File: src/rtl/itype_pkg.sv
// Shared constants and types for the I-type issue unit.
// Opcodes, sequencer states and exception cause codes.
package itype_pkg;

    localparam logic [5:0] OP_ADDI  = 6'b001000;
    localparam logic [5:0] OP_ADDIU = 6'b001001;
    localparam logic [5:0] OP_SLTI  = 6'b001010;
    localparam logic [5:0] OP_SLTIU = 6'b001011;
    localparam logic [5:0] OP_ANDI  = 6'b001100;
    localparam logic [5:0] OP_ORI   = 6'b001101;
    localparam logic [5:0] OP_XORI  = 6'b001110;
    localparam logic [5:0] OP_LUI   = 6'b001111;

    localparam logic [1:0] EXC_NONE = 2'b00;
    localparam logic [1:0] EXC_OVF  = 2'b01;
    localparam logic [1:0] EXC_ILL  = 2'b10;

    typedef enum logic [1:0] {
        S_IDLE = 2'd0,
        S_EXEC = 2'd1,
        S_WB   = 2'd2
    } state_t;

endpackage

File: src/rtl/itype_regfile.sv
// 32x32 register file: two async read ports, one sync write port.
// r0 reads as zero on every port.
module itype_regfile (
    input  logic        clk,
    input  logic        reset,
    input  logic        we,
    input  logic [4:0]  waddr,
    input  logic [31:0] wdata,
    input  logic [4:0]  raddr_a,
    output logic [31:0] rdata_a,
    input  logic [4:0]  raddr_b,
    output logic [31:0] rdata_b
);

    logic [31:0] mem_q [32];

    always_ff @(posedge clk) begin
        if (reset) begin
            for (int i = 0; i < 32; i++) begin
                mem_q[i] <= '0;
            end
        end else if (we && waddr != 5'd0) begin
            mem_q[waddr] <= wdata;
        end
    end

    assign rdata_a = (raddr_a == 5'd0) ? '0 : mem_q[raddr_a];
    assign rdata_b = (raddr_b == 5'd0) ? '0 : mem_q[raddr_b];

endmodule

File: src/rtl/itype_issue_unit.sv
// Non-pipelined IDLE/EXEC/WB sequencer feeding an external I-type ALU,
// with writeback into a local register file and a saturating retire counter.
module itype_issue_unit
    import itype_pkg::*;
#(
    parameter int RETIRE_CNT_W = 16
) (
    input  logic                    clk,
    input  logic                    reset,
    input  logic                    in_valid,
    output logic                    in_ready,
    input  logic [31:0]             in_instr,
    output logic [31:0]             alu_srca,
    output logic [31:0]             alu_srcb,
    output logic [3:0]              alu_af,
    output logic                    alu_i,
    input  logic [31:0]             alu_res,
    input  logic                    alu_zero,
    input  logic                    alu_neg,
    input  logic                    alu_ovf,
    output logic                    retire_valid,
    output logic [4:0]              retire_rt,
    output logic [31:0]             retire_result,
    output logic                    retire_zero,
    output logic                    retire_neg,
    output logic                    exc_valid,
    output logic [1:0]              exc_cause,
    output logic [RETIRE_CNT_W-1:0] retire_count,
    input  logic [4:0]              dbg_raddr,
    output logic [31:0]             dbg_rdata
);

    state_t state_q, state_d;
    logic [31:0] srca_q, srca_d;
    logic [31:0] srcb_q, srcb_d;
    logic [3:0]  af_q, af_d;
    logic [5:0]  opc_q, opc_d;
    logic [4:0]  rt_q, rt_d;
    logic [4:0]  rrt_q, rrt_d;
    logic [31:0] res_q, res_d;
    logic        zero_q, zero_d;
    logic        neg_q, neg_d;
    logic        ovf_q, ovf_d;
    logic [RETIRE_CNT_W-1:0] cnt_q, cnt_d;

    logic [31:0] rs_data;
    logic [31:0] dbg_data;
    logic        legal;
    logic        in_wb;
    logic        fire;

    itype_regfile u_rf (
        .clk     (clk),
        .reset   (reset),
        .we      (retire_valid),
        .waddr   (rrt_q),
        .wdata   (res_q),
        .raddr_a (in_instr[25:21]),
        .rdata_a (rs_data),
        .raddr_b (dbg_raddr),
        .rdata_b (dbg_data)
    );

    assign legal = (opc_q[5:3] == 3'b001);
    assign in_wb = (state_q == S_WB) && !reset;
    assign fire  = in_valid && in_ready;

    assign in_ready      = (state_q == S_IDLE) && !reset;
    assign alu_srca      = srca_q;
    assign alu_srcb      = srcb_q;
    assign alu_af        = af_q;
    assign alu_i         = 1'b1;
    assign retire_rt     = rrt_q;
    assign retire_result = res_q;
    assign retire_zero   = zero_q;
    assign retire_neg    = neg_q;
    assign retire_count  = cnt_q;
    assign dbg_rdata     = reset ? '0 : dbg_data;

    // Illegal opcode outranks overflow; only a clean WB retires.
    assign retire_valid = in_wb && legal && !ovf_q;
    assign exc_valid    = in_wb && (!legal || ovf_q);

    always_comb begin
        exc_cause = EXC_NONE;
        if (in_wb) begin
            if (!legal) begin
                exc_cause = EXC_ILL;
            end else if (ovf_q) begin
                exc_cause = EXC_OVF;
            end
        end
    end

    always_comb begin
        state_d = state_q;
        srca_d  = srca_q;
        srcb_d  = srcb_q;
        af_d    = af_q;
        opc_d   = opc_q;
        rt_d    = rt_q;
        rrt_d   = rrt_q;
        res_d   = res_q;
        zero_d  = zero_q;
        neg_d   = neg_q;
        ovf_d   = ovf_q;
        cnt_d   = cnt_q;
        unique case (state_q)
            S_IDLE: begin
                if (fire) begin
                    srca_d  = rs_data;
                    srcb_d  = {16'b0, in_instr[15:0]};
                    af_d    = {1'b0, in_instr[28:26]};
                    opc_d   = in_instr[31:26];
                    rt_d    = in_instr[20:16];
                    state_d = S_EXEC;
                end
            end
            S_EXEC: begin
                res_d   = alu_res;
                zero_d  = alu_zero;
                neg_d   = alu_neg;
                rrt_d   = rt_q;
                ovf_d   = alu_ovf && (opc_q == OP_ADDI);
                state_d = S_WB;
            end
            S_WB: begin
                if (retire_valid && cnt_q != '1) begin
                    cnt_d = cnt_q + 1'b1;
                end
                state_d = S_IDLE;
            end
            default: state_d = S_IDLE;
        endcase
    end

    always_ff @(posedge clk) begin
        if (reset) begin
            state_q <= S_IDLE;
            srca_q  <= '0;
            srcb_q  <= '0;
            af_q    <= '0;
            opc_q   <= '0;
            rt_q    <= '0;
            rrt_q   <= '0;
            res_q   <= '0;
            zero_q  <= 1'b0;
            neg_q   <= 1'b0;
            ovf_q   <= 1'b0;
            cnt_q   <= '0;
        end else begin
            state_q <= state_d;
            srca_q  <= srca_d;
            srcb_q  <= srcb_d;
            af_q    <= af_d;
            opc_q   <= opc_d;
            rt_q    <= rt_d;
            rrt_q   <= rrt_d;
            res_q   <= res_d;
            zero_q  <= zero_d;
            neg_q   <= neg_d;
            ovf_q   <= ovf_d;
            cnt_q   <= cnt_d;
        end
    end

endmodule

File: config.mk
export PLATFORM = ihp-sg13g2
export DESIGN_NAME = itype_issue_unit
export DESIGN_NICKNAME = d
export VERILOG_FILES = /design/src/rtl/itype_pkg.sv /design/src/rtl/itype_regfile.sv /design/src/rtl/itype_issue_unit.sv
export SDC_FILE = /design/constraint.sdc
export NUM_CORES = 2
export LEC_CHECK = 0
export BUFFER_PORTS_ARGS = -buffer_cell sg13g2_buf_2
export CORE_MARGIN = 22
export CORE_UTILIZATION = 45
export CTS_CLUSTER_DIAMETER = 100
export DETAILED_ROUTE_END_ITERATION = 10
export PLACE_DENSITY_LB_ADDON = 0.15
export SYNTH_ARGS = -nofsm -noshare
export SYNTH_HDL_FRONTEND = slang
export SYNTH_SLANG_ARGS = --single-unit
export TNS_END_PERCENT = 5
File: constraint.sdc
create_clock -name clk -period 3.7 [get_ports clk]
set_input_delay 1.11 -clock clk [delete_from_list [all_inputs] [get_ports clk]]
set_output_delay 1.11 -clock clk [all_outputs]
set_load 0.005 [all_outputs]
File: ihp-sg13g2_excerpts/config.mk
# From ihp-sg13g2/config.mk (excerpt)
# A value set with ?= is a default, which the design's own settings replace.
export DONT_USE_CELLS += \
sg13g2_lgcp_1 \
sg13g2_sighold \
sg13g2_slgcp_1 \
sg13g2_dfrbp_2
export IO_PLACER_V ?= Metal2
export IO_PLACER_H ?= Metal3
export MIN_ROUTING_LAYER    ?= Metal2
export MAX_ROUTING_LAYER    ?= Metal5
File: ihp-sg13g2_excerpts/tech.lef
# From ihp-sg13g2/lef/sg13g2_tech.lef (excerpt)
LAYER Metal2
  TYPE ROUTING ;
  DIRECTION VERTICAL ;
  PITCH 0.48 ;
  WIDTH 0.20 ;
END Metal2
LAYER Metal3
  TYPE ROUTING ;
  DIRECTION HORIZONTAL ;
  PITCH 0.42 ;
  WIDTH 0.20 ;
END Metal3
LAYER Metal4
  TYPE ROUTING ;
  DIRECTION VERTICAL ;
  PITCH 0.48 ;
  WIDTH 0.20 ;
END Metal4
LAYER Metal5
  TYPE ROUTING ;
  DIRECTION HORIZONTAL ;
  PITCH 0.42 ;
  WIDTH 0.20 ;
END Metal5
# From ihp-sg13g2/lef/sg13g2_stdcell.lef (excerpt)
SITE CoreSite
  CLASS CORE ;
  SIZE 0.48 BY 3.78 ;
END CoreSite
File: ihp-sg13g2_excerpts/setRC.tcl
# From ihp-sg13g2/setRC.tcl (excerpt)
# kohm/um and pF/um, for estimates until the routed wires are extracted.
set_layer_rc -layer Metal2 -resistance 2.53519E-03 -capacitance 1.69121E-04
set_layer_rc -layer Metal3 -resistance 1.54329E-03 -capacitance 1.82832E-04
set_layer_rc -layer Metal4 -resistance 6.31424E-04 -capacitance 1.66454E-04
set_layer_rc -layer Metal5 -resistance 6.84051E-04 -capacitance 8.57431E-05
set_wire_rc -signal -resistance 2.07259E-03 -capacitance 1.73072E-04
set_wire_rc -clock -resistance 2.48603E-03 -capacitance 1.44812E-04
File: ihp-sg13g2_excerpts/cells.lib
/* Parts of the Liberty data used for synthesis and timing (excerpt, values as in the source). It
   holds, for a selection of cell families, the type with the most instances after synthesis. It
   also covers part of the worst setup path after layout. Delay tables are given for some arcs of
   that path. Other cells, attributes and tables are omitted. */
/* ihp-sg13g2/lib/sg13g2_stdcell_typ_1p20V_25C.lib */
library (sg13g2_stdcell_typ_1p20V_25C) {
  delay_model : table_lookup;
  capacitive_load_unit (1,pf);
  leakage_power_unit : "1pW";
  time_unit : "1ns";
  voltage_unit : "1V";
  nom_temperature : 25;
  nom_voltage : 1.2;
  operating_conditions (sg13g2_stdcell_typ_1p20V_25C) {
    process : 1;
    temperature : 25;
    voltage : 1.2;
  }
  lu_table_template (TIMING_DELAY_7x7ds1) {
    variable_1 : input_net_transition;
    variable_2 : total_output_net_capacitance;
  }
  cell (sg13g2_buf_1) {
    area : 7.2576;
    cell_leakage_power : 110.317;
    pin (X) {
      direction : "output";
      function : "A";
      timing () {
        related_pin : "A";
        timing_sense : positive_unate;
        timing_type : combinational;
        cell_rise (TIMING_DELAY_7x7ds1) {
          index_1 ("0.0186, 0.0966, 0.174, 0.3294, 0.6408, 1.263, 2.5074");
          index_2 ("0.001, 0.0234, 0.039, 0.0648, 0.108, 0.18, 0.3");
          values ( \
            "0.0497009, 0.115315, 0.158891, 0.230819, 0.350969, 0.551218, 0.884669", \
            "0.0829743, 0.149228, 0.192875, 0.26469, 0.385024, 0.585176, 0.91895", \
            "0.103788, 0.170779, 0.214343, 0.286279, 0.406452, 0.606907, 0.940268", \
            "0.132908, 0.202704, 0.246186, 0.317797, 0.437829, 0.63809, 0.971759", \
            "0.172056, 0.249008, 0.292117, 0.363637, 0.483223, 0.683356, 1.01661", \
            "0.224761, 0.315172, 0.358203, 0.429152, 0.5489, 0.747993, 1.08054", \
            "0.295565, 0.406667, 0.45348, 0.525325, 0.64542, 0.845755, 1.1786" \
          );
        }
      }
    }
    pin (A) {
      direction : "input";
      capacitance : 0.00226339;
      rise_capacitance : 0.00229273;
      fall_capacitance : 0.00223405;
    }
  }
  cell (sg13g2_dfrbpq_1) {
    area : 48.9888;
    cell_leakage_power : 510.516;
    pin (Q) {
      direction : "output";
      function : "IQ";
    }
    pin (CLK) {
      direction : "input";
      capacitance : 0.00276968;
      rise_capacitance : 0.00296935;
      fall_capacitance : 0.00253673;
    }
    pin (D) {
      direction : "input";
      capacitance : 0.00141962;
      rise_capacitance : 0.00140953;
      fall_capacitance : 0.00142972;
    }
    pin (RESET_B) {
      direction : "input";
      capacitance : 0.00508666;
      rise_capacitance : 0.00509659;
      fall_capacitance : 0.00507838;
    }
    ff (IQ,IQN) {
      clear : "RESET_B'";
      clocked_on : "CLK";
      next_state : "D";
    }
  }
  cell (sg13g2_mux4_1) {
    area : 38.1024;
    cell_leakage_power : 464.975;
    pin (X) {
      direction : "output";
      function : "(A0*(!S0*!S1))+(A1*(S0*!S1))+(A2*(!S0*S1))+(A3*(S0*S1))";
      timing () {
        related_pin : "A2";
        timing_sense : positive_unate;
        timing_type : combinational;
        cell_fall (TIMING_DELAY_7x7ds1) {
          index_1 ("0.0186, 0.0966, 0.174, 0.3294, 0.6408, 1.263, 2.5074");
          index_2 ("0.001, 0.0234, 0.039, 0.0648, 0.108, 0.18, 0.3");
          values ( \
            "0.169884, 0.250933, 0.290518, 0.351305, 0.448405, 0.608069, 0.873406", \
            "0.201829, 0.282889, 0.322916, 0.383259, 0.48058, 0.640507, 0.905618", \
            "0.227137, 0.308401, 0.348543, 0.40936, 0.506572, 0.666273, 0.931593", \
            "0.26871, 0.352597, 0.393311, 0.454309, 0.551826, 0.71173, 0.977068", \
            "0.330393, 0.419352, 0.461079, 0.523465, 0.621845, 0.782009, 1.04729", \
            "0.414134, 0.513587, 0.557748, 0.622727, 0.72157, 0.882173, 1.14754", \
            "0.521825, 0.639629, 0.688975, 0.756961, 0.860346, 1.02188, 1.28795" \
          );
        }
      }
    }
    pin (A0) {
      direction : "input";
      capacitance : 0.0027824;
      rise_capacitance : 0.00282588;
      fall_capacitance : 0.00273892;
    }
    pin (A1) {
      direction : "input";
      capacitance : 0.00275974;
      rise_capacitance : 0.00280055;
      fall_capacitance : 0.00271894;
    }
    pin (A2) {
      direction : "input";
      capacitance : 0.00278105;
      rise_capacitance : 0.0028228;
      fall_capacitance : 0.0027393;
    }
    pin (A3) {
      direction : "input";
      capacitance : 0.00284281;
      rise_capacitance : 0.00288339;
      fall_capacitance : 0.00280222;
    }
    pin (S0) {
      direction : "input";
      capacitance : 0.00824878;
      rise_capacitance : 0.00983066;
      fall_capacitance : 0.0066669;
    }
    pin (S1) {
      direction : "input";
      capacitance : 0.00501805;
      rise_capacitance : 0.0050733;
      fall_capacitance : 0.0049628;
    }
  }
  cell (sg13g2_nand2_1) {
    area : 7.2576;
    cell_leakage_power : 81.2456;
    pin (Y) {
      direction : "output";
      function : "!(A*B)";
    }
    pin (A) {
      direction : "input";
      capacitance : 0.00288593;
      rise_capacitance : 0.00292764;
      fall_capacitance : 0.00284422;
    }
    pin (B) {
      direction : "input";
      capacitance : 0.00297812;
      rise_capacitance : 0.00309603;
      fall_capacitance : 0.0028602;
    }
  }
  cell (sg13g2_o21ai_1) {
    area : 9.072;
    cell_leakage_power : 126.64;
    pin (Y) {
      direction : "output";
      function : "!((A1+A2)*B1)";
    }
    pin (A1) {
      direction : "input";
      capacitance : 0.00337155;
      rise_capacitance : 0.00346418;
      fall_capacitance : 0.00327892;
    }
    pin (A2) {
      direction : "input";
      capacitance : 0.0033406;
      rise_capacitance : 0.00352754;
      fall_capacitance : 0.00315366;
    }
    pin (B1) {
      direction : "input";
      capacitance : 0.00320963;
      rise_capacitance : 0.00329962;
      fall_capacitance : 0.00311964;
    }
  }
}
# ---- Cells and area after synthesis, for the excerpt's cell types
# cell n area_um2
set synth_cell_usage {}
lappend synth_cell_usage {nand2_1 2198 15952.2}
lappend synth_cell_usage {dfrbpq_1 1109 54328.6}
lappend synth_cell_usage {o21ai_1 1048 9507.5}
lappend synth_cell_usage {mux4_1 493 18784.5}
lappend synth_cell_usage {buf_1 343 2489.4}
lappend synth_cell_usage {{types not in the excerpt (33)} 1186 16244.9}
lappend synth_cell_usage {{all cells} 6377 117307.0}

# ---- Cell delays on the worst setup path of the routed design
# Extracted parasitics: loads include the wires, and delays are computed at the effective capacitance, not at the whole load.
dict set report layout_launch {
  kind {input -> output}
  input_arrival_ns 1.1100
}
# cell pins edge_in_out input_wire_delay_ns in_slew_ns load_pF arc_delay_ns out_arrival_ns
set layout_path_arcs {}
lappend layout_path_arcs {buf_2 A->X rise->rise 0.0003 0.0006 0.0314 0.0936 1.2039}
lappend layout_path_arcs {buf_8 A->X rise->rise 0.0004 0.0727 0.1253 0.1252 1.3294}
lappend layout_path_arcs {buf_8 A->X rise->rise 0.0033 0.0765 0.0802 0.1147 1.4475}
lappend layout_path_arcs {buf_1 A->X rise->rise 0.0013 0.0530 0.0440 0.1878 1.6365}
lappend layout_path_arcs {mux4_1 S0->X rise->fall 0.0003 0.1842 0.0048 0.2758 1.9127}
lappend layout_path_arcs {mux4_1 A2->X fall->fall 0.0000 0.0449 0.0116 0.2190 2.1317}
lappend layout_path_arcs {nor2b_1 B_N->Y fall->fall 0.0002 0.0638 0.0042 0.0861 2.2180}
lappend layout_path_arcs {a21o_1 B1->X fall->fall 0.0000 0.0407 0.0409 0.2030 2.4211}
lappend layout_path_arcs {buf_2 A->X fall->fall 0.0025 0.1361 0.0115 0.1241 2.5477}
dict set report layout_capture {
  t_arrival_ns 2.5479
  required_ns 2.5900
  path_slack_ns 0.0421
}

==> results.toml <==
[synthesis]
synthCells = 6377
netlist_area_mm2 = 0.117
synth-main-ff-cell = "dfrbpq_1"
synthTopCellsByArea = "dfrbpq_1 (46%), mux4_1 (16%), nand2_1 (14%)"
ys_seq_area_share_pct = 46.3
synth_seq_cells = 1109
syn_area_per_cell_um2 = 18.4
yosysTopAreaCell = "dfrbpq_1"
synth.most_common_cell = "nand2_1"
synth_common_cells = "nand2_1 (2198), dfrbpq_1 (1109), o21ai_1 (1048), mux4_1 (493), buf_1 (343)"
synth_cell_types = 38
synth_top_area_share_pct = 46.3
ys_warn_count = 1

[critical_path]
rrSetupSlack_ns = 1.39
r2r-start = "state_q[0]"
rr_endpoint = "u_rf.mem_q[4][3]"
crit_fanout = 8
startpoint = "dbg_raddr[2]"
crit_arrival_ns = 2.55
crit_type = "in2out"
worst-r2r-cell-count = 10
crit_end = "dbg_rdata[19]"
endpoint_kind = "output port"
cp-start-kind = "input pin"
required_ns = 2.59

[sta]
fin_crit_sh_pct = 98.9
drv_fanout = 1
final.setup.worst_slack_ns = 0.0421
setup_viol = 0
setup_tns_ns = 0
period_minus_slack_ns = 3.66
slew_headroom_pct = 60.7
timing.fmax_mhz = 273
grt_setup_unrepaired = "false"
final-max-slew-violation-count = 0
fin_skew_ns = 0.0206
worst_pin_slew_ns = 0.985
hold_violations = 0

[cts]
post-cts-setup-buffer-count = 0
cts_hold_buf = 0
cts_tree = "done"
cts_max_path_buffers = 4
numCtsBuffers = 189
root_buffer = "buf_16"
clock_latency_ns = 0.43
path_clk_slew_ns = 0.03
cts_sinks = 1109
htree_levels = 5

[die]
die_w_um = 555
core_area_mm2 = 0.258
dieArea_mm2 = 0.308
io_pins = 236
die_y_um = 555
rows = 134
tap_cells = 0
start_util_pct = 45.4

[power]
irDropWorstVdd_v = 0.0135
p_total_uw = 29900
cellLeakagePower_uw = 8.36
powerDensity_mw_per_mm2 = 219

[detailed_routing]
drtIter0Drc = 3099
metal3RoutedLength_um = 146000
wl_metal4_um = 13100
vias = 52000
drcViolationCount = 0
wirelength_metal2_um = 147000
firstDrtPassIters = 5
vias_per_cell = 6.29
routedWlPerCell_um = 37.1
final_antenna_net_count = 0
highest_layer = "Metal5"
wirelength_um = 306000

[outcome]
violations = "max-fanout violations"
outcome = "finished, violations left"

[global_route]
grt_pass1_wl_um = 436000
grt_pass1_vias = 51900
overflow = 0
track_usage_pct = 12.5
antenna_found_initial = 1
grt_max_degree = 17

[place]
portBuffers = 217
gp_congestion = 0.562
dp_hpwl_um = 243000
pre_cts_ws_ns = -0.180

[cells_and_area]
syn2layout_area_growth_pct = 16.6
nets = 8325
fillCellCount = 14100
diodes = 0
drive_gt1_share_pct = 8.98

[job]
maxCapViolations = 0

[worst_hold_path]
worstHoldPathType = "reg2reg"
[report_power, final]
group	switching, uW	total, uW	internal, uW
Combinational	866	1660	798
Clock	3970	11900	7930
Sequential	38.2	16300	16300
Total	4880	29900	25000
[layout by cell type, fill, tap and decap left out, types with 36 or more instances in the layout]
cell	count
mux4_1	493
mux2_1	152
nor3_1	36
buf_16	203
nor2b_1	58
buf_4	51
buf_1	818
a22oi_1	80
nand2_1	2198
inv_1	75
nand2b_1	38
a21oi_1	87
nor2_1	41
buf_2	368
dfrbpq_1	1109
nand3_1	38
buf_8	71
o21ai_1	1048
tiehi	1110
[per-layer routing]
layer | vias up | track usage (%)
Metal4 | 21 | 0.647
Metal1 | 26100 | -
Metal3 | 1475 | 21.6
Metal5 | - | 0
Metal2 | 24400 | 28.2
[critical path, cell delays in order]
cell and delay (ns):
buf_2 0.09, buf_8 0.13, buf_8 0.11, buf_1 0.19, mux4_1 0.28, mux4_1 0.22
nor2b_1 0.09, a21o_1 0.20, buf_2 0.12
[kinds of logic (layout without fill, tap and decap cells)]
| logic type | Yosys count | in the layout | share of synthesized area, % |
|---|---|---|---|
| buffers and inverters | 827 | 1590 | 8.55 |
| other | 2 | 1127 | 0.0124 |
| AO/OA/AOI/OAI | 1283 | 1283 | 10.3 |
| multiplexers | 645 | 645 | 18.4 |
| flip-flops | 1109 | 1109 | 46.3 |
| XOR/XNOR | 1 | 1 | 0.0124 |
| AND/OR/NAND/NOR | 2510 | 2510 | 16.4 |
[timing repair]
item | CTS | global route
pin swaps | 0 | 0
setup endpoints to repair | 6 | 16
gates resized for setup | 4 | 13
cloned | 0 | 0
[registers in the layout, indices dropped and copies added (netlist names)]
signal,flops
retire_result,32
opc_q,6
alu_srcb,16
retire_zero,1
retire_count,16
state_q,2
ovf_q,1
alu_srca,32
retire_rt,5
retire_neg,1
rt_q,5
u_rf.mem_q,992
[layout make-up]
cell class / instances / area, um^2 / share of cell area, %
clock buffer: 202 / 9140 / 6.68
clock inverter: 4 / 29.0 / 0.0212
inverter: 75 / 412 / 0.301
multi-input combinational: 4439 / 53000 / 38.7
sequential: 1109 / 54300 / 39.7
tie: 1127 / 8180 / 5.98
timing repair buffer: 1309 / 11800 / 8.59
[worst min-delay path by stage]
stage	to	cells after the start	start
final	alu_srca[25]	2	alu_srca[25]
after floorplan	alu_srca[30]	2	alu_srca[30]
after global placement	alu_srca[10]	2	alu_srca[10]
after CTS	alu_srca[25]	2	alu_srca[25]
after detailed placement	alu_srca[25]	2	alu_srca[25]
after global routing	alu_srca[25]	2	alu_srca[25]
[stage by stage]
step	hold WS [ns]	area, um^2	cells	utilization (%)
after detailed placement	0.278	128000	8059	49.4
after floorplan	0.268	125000	7502	-
final	0.283	137000	8265	52.9
after CTS	0.287	137000	8265	52.9
after global placement	0.271	128000	8058	49.4
after global routing	0.295	137000	8265	52.9
(Power assumes the default switching activity.)
